File: src/rtl/rtc_adapter_scan_if.sv
// Display-side bus of the stopwatch seven-segment scan driver.
// The master drives the scan clock and digit data; the slave returns the anode, segment and DP lines.
interface rtc_adapter_scan_if #(
    parameter int NUM_DIGITS = 8
);
    logic                    i_intclk;
    logic [4*NUM_DIGITS-1:0] i_digits;
    logic [NUM_DIGITS-1:0]   i_dp;
    logic [NUM_DIGITS-1:0]   o_an;
    logic [6:0]              o_seg;
    logic                    o_dp;

    modport master (
        output i_intclk,
        output i_digits,
        output i_dp,
        input  o_an,
        input  o_seg,
        input  o_dp
    );

    modport slave (
        input  i_intclk,
        input  i_digits,
        input  i_dp,
        output o_an,
        output o_seg,
        output o_dp
    );
endinterface

File: src/rtl/rtc_adapter_scan.sv
// Multiplexed seven-segment scan driver with anode dead time and a frame-latched digit snapshot.
// Defining RTC_SCAN_LZB_EN adds leading-zero blanking, which is evaluated on the snapshot.
module rtc_adapter_scan #(
    parameter int NUM_DIGITS  = 8,
    parameter int DEAD_CYCLES = 4
) (
    input  logic               i_sclk,
    input  logic               i_reset,
    rtc_adapter_scan_if.slave  bus
);
    localparam int                  IDX_W     = $clog2(NUM_DIGITS);
    localparam logic [IDX_W-1:0]    LAST_IDX  = IDX_W'(NUM_DIGITS - 1);
    localparam logic [7:0]          DEAD_LOAD = 8'(DEAD_CYCLES);

    typedef enum logic [1:0] {
        IDLE,
        DEAD,
        DRIVE
    } state_t;

    state_t                  state_q;
    logic                    intclk_q;
    logic [IDX_W-1:0]        idx_q;
    logic [IDX_W-1:0]        idx_d;
    logic [7:0]              deadCnt_q;
    logic [4*NUM_DIGITS-1:0] frameDigits_q;
    logic [4*NUM_DIGITS-1:0] frameDigits_d;
    logic [NUM_DIGITS-1:0]   frameDp_q;
    logic [NUM_DIGITS-1:0]   frameDp_d;
    logic [NUM_DIGITS-1:0]   anPend_q;
    logic [NUM_DIGITS-1:0]   anPend_d;
    logic [NUM_DIGITS-1:0]   an_q;
    logic [6:0]              seg_q;
    logic                    dp_q;
    logic                    dp_d;
    logic [3:0]              nibble_d;
    logic                    tick;

    function automatic logic [6:0] decodeHex(input logic [3:0] value);
        logic [6:0] pattern;
        case (value)
            4'h0:    pattern = 7'b1000000;
            4'h1:    pattern = 7'b1111001;
            4'h2:    pattern = 7'b0100100;
            4'h3:    pattern = 7'b0110000;
            4'h4:    pattern = 7'b0011001;
            4'h5:    pattern = 7'b0010010;
            4'h6:    pattern = 7'b0000010;
            4'h7:    pattern = 7'b1111000;
            4'h8:    pattern = 7'b0000000;
            4'h9:    pattern = 7'b0010000;
            4'hA:    pattern = 7'b0001000;
            4'hB:    pattern = 7'b0000011;
            4'hC:    pattern = 7'b1000110;
            4'hD:    pattern = 7'b0100001;
            4'hE:    pattern = 7'b0000110;
            default: pattern = 7'b0001110;
        endcase
        return pattern;
    endfunction

    // Next digit and its pattern; the digit-0 slot reads the data being latched on this same edge.
    always_comb begin
        tick          = (bus.i_intclk != intclk_q);
        idx_d         = (idx_q == LAST_IDX) ? '0 : idx_q + 1'b1;
        frameDigits_d = frameDigits_q;
        frameDp_d     = frameDp_q;
        if (tick && (idx_d == '0)) begin
            frameDigits_d = bus.i_digits;
            frameDp_d     = bus.i_dp;
        end
        nibble_d = frameDigits_d[4*idx_d +: 4];
`ifdef RTC_SCAN_LZB_EN
        if ((idx_d != '0) && ((frameDigits_d >> (4*idx_d)) == '0)) begin
            anPend_d = '1;
            dp_d     = 1'b1;
        end else begin
            anPend_d = ~(NUM_DIGITS'(1) << idx_d);
            dp_d     = ~frameDp_d[idx_d];
        end
`else
        anPend_d = ~(NUM_DIGITS'(1) << idx_d);
        dp_d     = ~frameDp_d[idx_d];
`endif
    end

    always_ff @(posedge i_sclk) begin
        if (i_reset) begin
            intclk_q      <= bus.i_intclk;
            state_q       <= IDLE;
            idx_q         <= LAST_IDX;
            deadCnt_q     <= '0;
            frameDigits_q <= '0;
            frameDp_q     <= '0;
            anPend_q      <= '1;
            an_q          <= '1;
            seg_q         <= 7'b1111111;
            dp_q          <= 1'b1;
        end else begin
            intclk_q      <= bus.i_intclk;
            frameDigits_q <= frameDigits_d;
            frameDp_q     <= frameDp_d;
            if (tick) begin
                idx_q     <= idx_d;
                seg_q     <= decodeHex(nibble_d);
                dp_q      <= dp_d;
                anPend_q  <= anPend_d;
                deadCnt_q <= DEAD_LOAD;
                if (DEAD_CYCLES == 0) begin
                    an_q    <= anPend_d;
                    state_q <= DRIVE;
                end else begin
                    an_q    <= '1;
                    state_q <= DEAD;
                end
            end else begin
                case (state_q)
                    DEAD: begin
                        // The anode turns on at the edge where the count would reach zero.
                        if (deadCnt_q <= 8'd1) begin
                            deadCnt_q <= '0;
                            an_q      <= anPend_q;
                            state_q   <= DRIVE;
                        end else begin
                            deadCnt_q <= deadCnt_q - 8'd1;
                        end
                    end
                    default: begin
                    end
                endcase
            end
        end
    end

    assign bus.o_an  = an_q;
    assign bus.o_seg = seg_q;
    assign bus.o_dp  = dp_q;
endmodule
File: src/flat_wrapper.sv
// flat-port wrapper written by rule: the top's interface ports become plain ports
module rtc_adapter_scan_flat 
#(
    parameter int NUM_DIGITS  = 8,
    parameter int DEAD_CYCLES = 4
)
  (i_sclk, i_reset, bus_i_intclk, bus_i_digits, bus_i_dp, bus_o_an, bus_o_seg, bus_o_dp);
  rtc_adapter_scan_if #(.NUM_DIGITS(NUM_DIGITS)) bus_i ();
  input  logic i_sclk;
  input  logic i_reset;
  input wire logic [$bits(bus_i.i_intclk)-1:0] bus_i_intclk;
  input wire logic [$bits(bus_i.i_digits)-1:0] bus_i_digits;
  input wire logic [$bits(bus_i.i_dp)-1:0] bus_i_dp;
  output wire logic [$bits(bus_i.o_an)-1:0] bus_o_an;
  output wire logic [$bits(bus_i.o_seg)-1:0] bus_o_seg;
  output wire logic [$bits(bus_i.o_dp)-1:0] bus_o_dp;
  assign bus_i.i_intclk = bus_i_intclk;
  assign bus_i.i_digits = bus_i_digits;
  assign bus_i.i_dp = bus_i_dp;
  assign bus_o_an = bus_i.o_an;
  assign bus_o_seg = bus_i.o_seg;
  assign bus_o_dp = bus_i.o_dp;
  rtc_adapter_scan #(.NUM_DIGITS(NUM_DIGITS), .DEAD_CYCLES(DEAD_CYCLES)) u_core (.i_sclk(i_sclk), .i_reset(i_reset), .bus(bus_i));
endmodule
File: config.mk
export PLATFORM = ihp-sg13g2
export DESIGN_NAME = rtc_adapter_scan_flat
export DESIGN_NICKNAME = d
export VERILOG_FILES = /design/src/rtl/rtc_adapter_scan_if.sv /design/src/rtl/rtc_adapter_scan.sv /design/src/flat_wrapper.sv
export SDC_FILE = /design/constraint.sdc
export NUM_CORES = 1
export LEC_CHECK = 0
export BUFFER_PORTS_ARGS = -buffer_cell sg13g2_buf_2
export CAP_MARGIN = 20
export CORE_ASPECT_RATIO = 0.75
export CORE_MARGIN = 24
export CORE_UTILIZATION = 40
export CTS_CLUSTER_SIZE = 5
export DETAILED_ROUTE_END_ITERATION = 8
export SLEW_MARGIN = 0
export SYNTH_ARGS = -nofsm -noshare
export SYNTH_HDL_FRONTEND = slang
export SYNTH_SLANG_ARGS = --single-unit
File: constraint.sdc
create_clock -name i_sclk -period 1.7 [get_ports i_sclk]
set_input_delay 0.34 -clock i_sclk [delete_from_list [all_inputs] [get_ports i_sclk]]
set_output_delay 0.34 -clock i_sclk [all_outputs]
set_load 0.03 [all_outputs]
==> results of run 1 <==
==> cells in the final DEF, fill, tap and decap left out, types with 3 or more instances in the layout <==
master / instances
sg13g2_and2_1: 11
sg13g2_or3_1: 4
sg13g2_nand2_1: 110
sg13g2_buf_1: 45
sg13g2_nor2_1: 32
sg13g2_nand4_1: 3
sg13g2_nand2b_1: 13
sg13g2_nor3_1: 8
sg13g2_nand3_1: 14
sg13g2_nor4_1: 3
sg13g2_xnor2_1: 4
sg13g2_tiehi: 78
sg13g2_a22oi_1: 15
sg13g2_dfrbpq_1: 77
sg13g2_a221oi_1: 7
sg13g2_xor2_1: 3
sg13g2_inv_1: 15
sg13g2_buf_2: 65
sg13g2_a21o_1: 3
sg13g2_o21ai_1: 22
sg13g2_buf_16: 16
sg13g2_nor2b_1: 6
sg13g2_a21oi_1: 52
sg13g2_mux2_1: 9
==> worst register-to-register path: cells and delay by family, from the launching register on <==
family	cells	stage delay (ns)
AND/OR/NAND/NOR	4	0.56
AO/OA/AOI/OAI	3	0.33
buffers and inverters	2	0.31
flip-flops	1	0.24
==> where the power goes <==
part,switching [mW],total (mW),internal [mW]
registers,0.0780,2.74,2.67
logic,0.598,0.997,0.399
clock network,0.598,2.01,1.41
total,1.27,5.75,4.48
==> synthesized netlist by cell type, drive strengths merged <==
library cell,instances,share of area
a21o,3,0.0053
a21oi,53,0.067
a221oi,7,0.014
a22oi,15,0.023
and2,11,0.014
and3,2,0.0035
buf,30,0.035
dfrbpq,78,0.53
inv,13,0.0098
mux2,9,0.023
mux4,2,0.011
nand2,110,0.11
nand2b,13,0.016
nand3,14,0.018
nand3b,2,0.0035
nand4,3,0.0045
nor2,32,0.032
nor2b,6,0.0076
nor3,8,0.010
nor4,4,0.0076
o21ai,22,0.028
or2,2,0.0025
or3,4,0.0070
or4,1,0.0020
tiehi,1,0.0010
xnor2,4,0.0081
xor2,3,0.0060
==> routing by layer <==
metal,global-route usage,vias up,wire length (um)
Metal2,0.145,1455,7380
Metal3,0.102,49,6840
Metal4,0,0,187
Metal1,-,1876,-
Metal5,0,-,0
==> cells by family (layout without fill, tap and decap cells) <==
family	after synthesis	count (layout)
AO/OA/AOI/OAI	100	100
other	1	78
multiplexers	11	11
flip-flops	78	78
XOR/XNOR	7	7
AND/OR/NAND/NOR	212	212
buffers and inverters	43	143
==> cell type report <==
cell class | instances | share of cell area
clock buffers | 17 | 0.0814
clock inverters | 2 | 0.00118
inverters | 13 | 0.00769
multi-input cells | 330 | 0.332
flip-flops and latches | 78 | 0.415
tie cells | 78 | 0.0615
repair buffers | 111 | 0.101
==> flip-flops by register name, summed over array words and instances, names as in the netlist, 2 cells and up <==
name / count
u_core.deadCnt_q: 8
u_core.state_q: 2
u_core.frameDp_q: 8
u_core.frameDigits_q: 32
u_core.idx_q: 3
u_core.anPend_q: 8
u_core.bus.o_an: 8
u_core.bus.o_seg: 7
==> final timing paths <==
| path | cells after the start | end | slack (ns) |
|---|---|---|---|
| worst min-delay path | 1 | u_core.intclk_q | 0.16 |
| worst max register to register | 9 | u_core.bus.o_seg[5] | 0.13 |
| worst min register to register | 1 | u_core.deadCnt_q[7] | 0.28 |
| worst max-delay path | 9 | u_core.bus.o_seg[5] | 0.13 |
==> what timing repair did <==
action                                 CTS  global route
gates resized for setup                  0             6
hold buffers                             0             0
setup endpoints to repair                0            15
endpoints found under the hold margin    0             0
==> results, run 1 <==
- In the global route stage, overall resource usage came out at 0.0602.
- The standard cell with the maximum stage delay on the critical path is sg13g2_dfrbpq_1.
- The smallest hold slack is 0.162 ns.
- The area of the die is 33300 um^2.
- In this run, placement finished with an instance count of 610.
- The data required time at the worst endpoint is 1.86 ns.
- The number of global-route vias before repair is 3598.
- Summed over all nets, the half-perimeter wirelength after detailed placement is 11.6 mm.
- For this run, the slowest stage of the critical path takes 0.24 ns.
- Across the run, the number of max-cap violations was 0.
- The number of buffer cells added on primary ports is 58.
- The fraction of synthesized cell area in xor and xnor cells is 0.0141.
- The number of endpoints failing setup at the final stage is 0.
- Clock-pin slew was measured on the worst setup and hold paths at 0.03 ns.
- For this run, the detailed router's first-pass iteration total came to 4.
- The complex-gate fraction of the synthesized area is 0.137.
- The measured slew at the worst slew-check pin is 0.249 ns.
- The filler cell count is 1042.
- Summing all flip-flop and latch instances after layout gives 3820 um^2.
- For the final routed database, the setup TNS stands at 0 ns.
- In this run, the number of DRC markers left after iteration 0 of detailed routing was 201.
- TritonCTS built the clock tree.
- In the finished design, the share of the clock period the worst path needs comes to 0.925.
- The number of clock sinks is 78.
- The max-fanout violation count is 1.
- 59 I/O pins were placed.
- The part of the Yosys area used for sequential elements is 0.530.
- The mapped netlist covers 7210 um^2.
- The first-pass GRT wire length is 22.6 mm.
- Entering global routing, the biggest net connects 17 pins.
- The number of antenna violations at the first check in global routing was 0.
- The proportion of synthesized area in mux cells is 0.0332.
- The completed layout was analyzed and its total power is 5.75 mW.
- The startpoint type of the worst setup path is a flip-flop.
- The final design area excluding fillers is 9200 um^2.
- Counting along the longest clock path gives a buffer depth of 2.
- The headroom to the max-slew limit is 0.901.
- Setup repair after global routing left no endpoint under its margin.
- The weighted congestion reported at the end of routability-driven placement is 0.493.
- The number of placement rows is 30.
- The highest attainable clock frequency is 636 MHz.
- The synthesis-stage register bit count is 78.
- The initial cell density of the core is 0.411.
- In this run the number of H-tree levels came out at 4.
- For this floorplan the total number of well-tap instances is 0.
- The finished layout holds 629 standard cells, fillers aside.
- Summing all multi-input logic gate instances after layout gives 3050 um^2.
- The library cell used as clock root buffer is sg13g2_buf_8.
- Before CTS, the worst setup slack after placement is -0.0176 ns.
- The peak ir drop on the vdd network is 23.2 mV.
- After detailed routing, the average wire length per cell comes to 22.9 um.
- The count of unresolved DRC violations after routing is 0.
- The placed instances occupy a cell area of 8430 um^2.
- In the final layout, the share of cells above drive strength 1 is 0.137.
- Clock tree synthesis inserted a total of 17 buffers.
- STA classifies the critical path endpoint as a flip-flop.
- The count of final hold-check violations is 0.
- The detailed-route vias per instance is 5.37.
- The worst register-to-register path begins at u_core.idx_q[2].
- The area overhead of the layout relative to synthesis is 27.7%.
- The largest clock skew in the final design is 0.00449 ns.
- The kind of path behind the tightest hold check is input pin to flip-flop.
- The count of buffering cells on the critical path with inverters included is 2.
- The largest family of logic cells by synthesized area is simple AND/OR/NAND/NOR gates.
- The startpoint identified for the worst hold timing path is bus_i_intclk.
- The max-slew violation count is 0.
- Of the total synthesized cell area, the portion taken by AND, OR, NAND and NOR gates is 0.239.
- The netlist uses 31 different library cells.
- The number of nets in the layout is 672.
- The antenna cell count is 0.
- Summing over every cut layer, the via total after detailed routing is 3380.
- The post-route worst setup slack is 0.128 ns.
- Walking the worst path, the cells encountered are buf_4 > nand3_1 > nor2_1 > a221oi_1 > nand2b_1 > buf_1 > nor2_1 > a22oi_1 > a22oi_1.
- The startpoint of the most critical setup path is u_core.idx_q[2].
- The floorplan step set the die width to 203 um.
- The minimum clock period is 1.57 ns.
- The ratio of total power to cell area is 625 nW/um^2.
- For this run, the number of Yosys warnings is 1.
- The later pin in the worst-skew pair is clocked with a latency of 0.30 ns.
- Once layout is complete, the utilization of the core stands at 0.525.
- The largest delay contributor family on the critical path is simple AND/OR/NAND/NOR gates.
- In this run the post-CTS setup repair buffer count came out at 0.
- The final reports fail on fanout limit.
- The flow ran to the end, but the final reports show violations.
- The final layout contains routed wiring with a total length of 14.4 mm.
- The total overflow left after global routing is 0.
- The critical path is of the flip-flop to flip-flop type.
- The die is 164 um tall.
- The leakage component of the power is 562 nW.
- The detail route stage leaves a number of antenna-violating nets equal to 0.
- A synthesized cell averages 15.9 um^2.
- Of all nets on the critical path, the largest fanout is 8.
- The core outline area is 17500 um^2.
- Synthesis handed over a netlist of 452 instances.
- Data arrives at the worst endpoint at 1.74 ns.
Power figures use the tool's default switching activity.
==> inputs of run 2 (changes only) <==
Settings changed: CORE_ASPECT_RATIO 0.75 to 0.5.
==> results, run 2 (same netlist as run 1, synthesis figures left out) <==
- The run finished, with violations left.
- The checks that failed: fanout limit.
- The number of endpoints failing setup at the final stage came to 0 (unchanged).
- The endpoint of the worst hold-timing path is u_core.intclk_q.
- The number of antenna violations at the first check in global routing is 0 (unchanged).
- The antenna cell count is 0 (unchanged).
- The setup total negative slack was 0 ns (unchanged).
- The number of global-route vias before repair is 3557 (-1.1%).
- The number of clock sinks is 78 (unchanged).
- The largest clock skew in the final design is 0.00499 ns (+0.000499 ns).
- The post-route clock period utilization came to 0.927 (+0.00223).
- The peak ir drop on the vdd network is 20.1 mV (-14%).
- The minimum clock period is 1.58 ns (+0.00379 ns).
- In this design, the critical path's most frequently occurring cell is sg13g2_a22oi_1.
- The critical path goes through buf_1 > nor2b_1 > a22oi_1 > nand4_1 > a221oi_1 > buf_2 > buf_1 > nand2b_1 > a22oi_1 > a22oi_1.
- The initial cell density of the core is 0.419 (+0.00781).
- The y dimension of the die was 143 um (-13%).
- The number of buffers created by CTS came to 17 (unchanged).
- The count of unresolved DRC violations after routing is 0 (unchanged).
- The post-route worst setup slack came to 0.124 ns (-0.00379 ns).
- STA classifies the critical path endpoint as a flip-flop.
- The smallest hold slack is 0.166 ns (+0.00404 ns).
- The via count is 3328 (-1.5%).
- The number of primary I/O pins came to 59 (unchanged).
- The detailed-route vias per instance is 5.32 (-0.91%).
- The clock transition time at the flip-flop clock pins of the worst setup and hold paths came to 0.03 ns (about the same).
- Setup repair after global routing left no endpoint under its margin.
- The share of post-route cells with drive strength above 1 is 0.136 (-0.000725).
- The hold buffer count at CTS is 0 (unchanged).
- The number of nets in the layout is 668 (-0.60%).
- The ratio of total power to cell area was 624 nW/um^2 (about the same).
- The worst setup path is launched from a flip-flop.
- The utilization after layout is 0.533 (+0.00807).
- The footprint of the flip-flops and latches is 3820 um^2 (unchanged).
- The max-fanout violation count came to 1 (unchanged).
- The number of placement rows is 24 (-20%).
- The setup path with the least slack is of type flip-flop to flip-flop.
- The area overhead of the layout relative to synthesis is 27.2%.
- The area of the multi-input gates was 3060 um^2 (+0.18%).
- The library cells used most frequently in the layout, excluding fill and tap cells, are sg13g2_nand2_1, sg13g2_tiehi, sg13g2_dfrbpq_1.
- The sum of overflow across all layers after global routing is 0 (unchanged).
- The highest attainable clock frequency came to 634 MHz (-0.24%).
- The data required time at the worst endpoint is 1.87 ns (about the same).
- The number of buffer cells added on primary ports is 58 (unchanged).
- The length of routed Metal3 wiring is 6.26 mm (-8.4%).
- The leakage component of the power is 546 nW (-2.9%).
- The filler cell count came to 1002 (-3.8%).
- Among cell families on the critical path, the largest total delay comes from buffers and inverters.
- The largest net degree at the start of global routing is 17 (unchanged).
- The standard cell with the maximum stage delay on the critical path is sg13g2_dfrbpq_1.
- The starting DRC count in detailed routing is 131 (-35%).
- The maximum fanout along the worst path is 8 (unchanged).
- Ranked by flip-flop count, first place goes to u_core.frameDigits_q.
- The count of buffering cells on the critical path with inverters included is 3 (+1).
- The clock latency at the later pin of the worst-skew pair was 0.30 ns (about the same).
- The measured slew at the worst slew-check pin is 0.216 ns (-0.0338 ns).
- The number of stages on the worst hold path is 1 (unchanged).
- The global-route usage over all layers was 0.0553 (-0.00494).
- The detailed placer's ending HPWL is 11.0 mm (-5.8%).
- The routed wirelength normalized by instance count is 22.0 um (-3.9%).
- The origin of the worst min-delay path is bus_i_intclk.
- The number of nets still failing antenna checks after routing is 0 (unchanged).
- The core outline area is 17200 um^2 (-1.9%).
- The startpoint identified for the worst register-to-register timing path is u_core.idx_q[0].
- The count of final hold-check violations is 0 (unchanged).
- The data arrival time of the critical path is 1.74 ns (about the same).
- CTS placed an instance of sg13g2_buf_8 at the clock tree root.
- The width of the die is 238 um (+17%).
- The worst reg2reg path depth is 10 (+1).
- The weighted congestion reported at the end of routability-driven placement is 0.480 (-2.8%).
- The max-slew violation count is 0 (unchanged).
- The sum of routed wire length over all layers was 13.8 mm (-4.5%).
- The headroom to the max-slew limit is 0.914 (+0.0135).
- The number of detailed-route iterations in the first pass was 4 (unchanged).
- The first-pass GRT wire length is 21.7 mm (-4.3%).
- The count of H-tree levels built during CTS came to 4 (unchanged).
- The commonest non-fill, non-tap cell in the layout is sg13g2_nand2_1.
- The min-delay analysis places its worst path in the category input pin to flip-flop.
- The worst setup slack after placement is 0.00892 ns (+0.0266 ns).
- The buffer levels on the longest clock path was 2 (unchanged).
- The number of violations of the max-capacitance limit is 0 (unchanged).
- The number of flip-flops under the largest register name is 32 (unchanged).
- The area of the die came to 34000 um^2 (+1.9%).
- The biggest cell delay along the critical path is 0.24 ns (about the same).
- The capture instance of the worst register-to-register path is u_core.bus.o_seg[5].
- The routed length on Metal2 is 7.32 mm (-0.88%).
- The total Metal4 wirelength after detailed routing came to 169 um (-9.6%).
- The reg2reg setup slack was 0.12 ns (about the same).
- TritonCTS built the clock tree.
- The tapcell count is 0 (unchanged).
run 2: cell types whose count changed in the layout (fill, tap and decap cells not counted), sizes merged:
cell / before / now
buf: 128 / 124
run 2: layer usage:
metal / GRT usage / up-vias / part of all wire
Metal1: - / 1863 / -
Metal2: 0.133 / 1427 / 0.53
Metal3: 0.0929 / 38 / 0.46
Metal4: 0 / 0 / 0.012
Metal5: 0 / - / 0
run 2: worst max path at each step:
stage | startpoint | end | slack [ns] | cells after the start
CTS | u_core.idx_q[2] | u_core.bus.o_seg[5] | 0.09 | 10
detailed placement | bus_i_intclk | u_core.bus.o_seg[2] | 0.009 | 10
floorplan | bus_i_intclk | u_core.bus.o_seg[6] | 0.23 | 8
global placement | bus_i_intclk | u_core.bus.o_seg[2] | 0.07 | 10
finish | u_core.idx_q[0] | u_core.bus.o_seg[5] | 0.12 | 10
global route | u_core.idx_q[1] | u_core.bus.o_seg[2] | 0.009 | 9
run 2: what timing repair did:
action	4_1_cts	5_1_grt
setup buffers	0	0
gates resized for setup	0	4
endpoints found under the setup margin	0	6
run 2: where the power goes:
part,switching (mW),total (mW),internal (mW)
logic,0.587,0.979,0.392
clock network,0.598,2.01,1.41
registers,0.0731,2.74,2.67
run 2: layout make-up:
cell class / count / area share
Clock inverter: 2 / 0.00119
Timing Repair Buffer: 107 / 0.0973
Tie cell: 78 / 0.0617
Multi-Input combinational cell: 330 / 0.334
Clock buffer: 17 / 0.0817
Inverter: 13 / 0.00772
Sequential cell: 78 / 0.417
run 2: stage by stage:
step,instance area (um^2),power [mW],std cells
final,9170,5.73,625
after global routing,9170,5.97,625
after CTS,9160,5.76,625
after detailed placement,8400,3.73,606
after global placement,8400,3.72,606
after floorplan,7770,3.45,529
==> inputs of run 3 (changes only) <==
Settings changed: CORE_MARGIN 24 to unset.
Clock period 1.7 ns to 1.75 ns, I/O delays scaled along.
==> results, run 3 (same netlist as run 1, synthesis figures left out) <==
- The flow ran to the end, but the final reports show violations.
- The final reports fail on fanout limit.
- The largest clock skew in the final design is 0.00446 ns (-0.000529 ns).
- The weighted congestion reported at the end of routability-driven placement is 0.480 (+0.15%).
- Ranked by flip-flop count, first place goes to u_core.frameDigits_q.
- The initial cell density of the core came to 0.420 (+0.00106).
- The library cell used most frequently in the layout, excluding fill and tap cells, is sg13g2_nand2_1.
- In this run the clock root is driven by a sg13g2_buf_8.
- The number of primary I/O pins is 59 (unchanged).
- The sum of routed wire length over all layers is 13.5 mm (-1.6%).
- The number of detailed-route iterations in the first pass is 4 (unchanged).
- The number of antenna violations at the first check in global routing is 0 (unchanged).
- The via count is 3339 (+0.33%).
- The width of the die is 225 um (-5.5%).
- The kind of path behind the tightest hold check is input pin to flip-flop.
- The headroom to the max-slew limit is 0.901 (-0.0131).
- The startpoint of the most critical setup path is u_core.idx_q[1].
- The minimum clock period came to 1.60 ns (+0.0194 ns).
- The number of placement rows is 24 (unchanged).
- The number of buffers added for setup after CTS is 0 (unchanged).
- In the layout the commonest cells are sg13g2_nand2_1, sg13g2_tiehi, sg13g2_dfrbpq_1.
- The clock transition time at the flip-flop clock pins of the worst setup and hold paths is 0.03 ns (about the same).
- The count of final hold-check violations is 0 (unchanged).
- The data required time at the worst endpoint is 1.92 ns (+0.05 ns).
- The global-route usage over all layers was 0.0644 (+0.00910).
- The max-slew violation count is 0 (unchanged).
- The share of post-route cells with drive strength above 1 is 0.131 (-0.00543).
- The hold buffer count at CTS is 0 (unchanged).
- The highest attainable clock frequency was 627 MHz (-1.2%).
- The leakage component of the power was 546 nW (+0.15%).
- The worst flop-to-flop path startpoint is u_core.idx_q[1].
- The y dimension of the die is 130 um (-9.1%).
- The peak ir drop on the vdd network was 7.81 mV (-61%).
- The measured slew at the worst slew-check pin was 0.248 ns (+0.0327 ns).
- The sum of overflow across all layers after global routing is 0 (unchanged).
- The post-route worst setup slack is 0.154 ns (+0.0306 ns).
- The max-fanout violation count is 1 (unchanged).
- The setup total negative slack is 0 ns (unchanged).
- The final design area excluding fillers is 9220 um^2 (+0.49%).
- The number of stages on the worst hold path was 1 (unchanged).
- The number of endpoints failing setup at the final stage was 0 (unchanged).
- The area of the die is 29200 um^2 (-14%).
- The count of unresolved DRC violations after routing came to 0 (unchanged).
- The detailed placer's ending HPWL is 10.8 mm (-1.8%).
- The antenna cell count is 0 (unchanged).
- The number of global-route vias before repair came to 3536 (-0.59%).
- The clock latency at the later pin of the worst-skew pair came to 0.30 ns (about the same).
- The worst hold path begins at bus_i_intclk.
- Following the worst setup path forward leads to its endpoint at u_core.bus.o_seg[5].
- TritonCTS built the clock tree.
- The length of routed Metal3 wiring is 6.12 mm (-2.3%).
- The number of violations of the max-capacitance limit is 0 (unchanged).
- The detailed-route vias per instance is 5.32 (-0.15%).
- The instance area at placement is 8450 um^2 (+0.58%).
- The starting DRC count in detailed routing is 122 (-6.9%).
- The number of flip-flops under the largest register name came to 32 (unchanged).
- The endpoint identified for the worst register-to-register timing path is u_core.bus.o_seg[5].
- The largest net degree at the start of global routing came to 17 (unchanged).
- The worst reg2reg path depth is 10 (unchanged).
- The area overhead of the layout relative to synthesis is 27.9%.
- The number of clock sinks was 78 (unchanged).
- The buffer levels on the longest clock path was 2 (unchanged).
- The number of nets still failing antenna checks after routing came to 0 (unchanged).
- The number of buffers created by CTS is 17 (unchanged).
- The worst setup slack after placement is 0.0587 ns (+0.0498 ns).
- The post-route clock period utilization was 0.912 (-0.0154).
- The routed length on Metal2 is 7.17 mm (-2.0%).
- The routed wirelength normalized by instance count is 21.5 um (-2.1%).
- The tapcell count is 0 (unchanged).
- The number of nets in the layout is 671 (+0.45%).
- The number of buffer cells added on primary ports is 58 (unchanged).
- The startpoint type of the worst setup path is a flip-flop.
- The data arrival time of the critical path is 1.76 ns (+0.02 ns).
- The worst setup path is captured at a flip-flop.
- Setup repair after global routing left no endpoint under its margin.
- The ratio of total power to cell area is 604 nW/um^2 (-3.2%).
- The maximum fanout along the worst path is 8 (unchanged).
- The total Metal4 wirelength after detailed routing came to 222 um (+31%).
- The core outline area is 17200 um^2 (-0.25%).
- The reg2reg setup slack is 0.15 ns (+0.03 ns).
- The utilization after layout is 0.537 (+0.00400).
- The critical path in this run is classified as flip-flop to flip-flop.
- The count of H-tree levels built during CTS is 4 (unchanged).
- The first-pass GRT wire length is 21.7 mm (+0.20%).
- The overall power after layout is 5.57 mW (-2.7%).
==> run 3: power breakdown <==
| part | total (mW) | switching [mW] | internal [mW] |
|---|---|---|---|
| combinational | 0.966 | 0.568 | 0.398 |
| clock | 1.94 | 0.573 | 1.37 |
| sequential | 2.66 | 0.0716 | 2.59 |
| total | 5.57 | 1.21 | 4.36 |
==> run 3: how the worst min path moves through the flow <==
stage / end / slack [ns]
6_report: u_core.intclk_q / 0.16
5_1_grt: u_core.intclk_q / 0.14
4_1_cts: u_core.intclk_q / 0.15
3_5_place_dp: u_core.deadCnt_q[7] / 0.27
3_3_place_gp: u_core.deadCnt_q[7] / 0.27
2_1_floorplan: u_core.deadCnt_q[7] / 0.26
==> run 3: worst max-delay path, cell delays in order, from the launching register on <==
cell,delay (ns)
sg13g2_dfrbpq_1,0.28
sg13g2_buf_1,0.15
sg13g2_mux2_1,0.19
sg13g2_or2_1,0.12
sg13g2_a221oi_1,0.13
sg13g2_a221oi_1,0.09
sg13g2_buf_8,0.11
sg13g2_buf_1,0.13
sg13g2_nor2_1,0.10
sg13g2_a22oi_1,0.09
sg13g2_a22oi_1,0.08
==> run 3: layer usage <==
metal / track usage / part of all wire / vias up
Metal1: - / - / 1872
Metal2: 0.157 / 0.53 / 1416
Metal3: 0.105 / 0.45 / 49
Metal4: 0.000601 / 0.016 / 2
Metal5: 0 / 0.00059 / -
==> run 3: what timing repair did <==
item	in CTS	in global routing
setup endpoints to repair	0	3
resized for setup	0	2
endpoints found under the hold margin	0	0
==> run 3: through the flow <==
stage                     cells  hold WS, ns
after floorplan             529        0.256
after global placement      609        0.269
after detailed placement    609        0.271
after CTS                   628        0.154
after global routing        628        0.144
final                       628        0.165
==> run 3: area by class of cell <==
| cell class | count | area, um^2 |
|---|---|---|
| Inverter | 13 | 70.8 |
| Clock buffer | 17 | 749 |
| Multi-Input combinational cell | 330 | 3060 |
| Sequential cell | 78 | 3820 |
| Tie cell | 78 | 566 |
| Clock inverter | 2 | 10.9 |
| Fill cell | 976 | 7940 |
| Timing Repair Buffer | 110 | 938 |
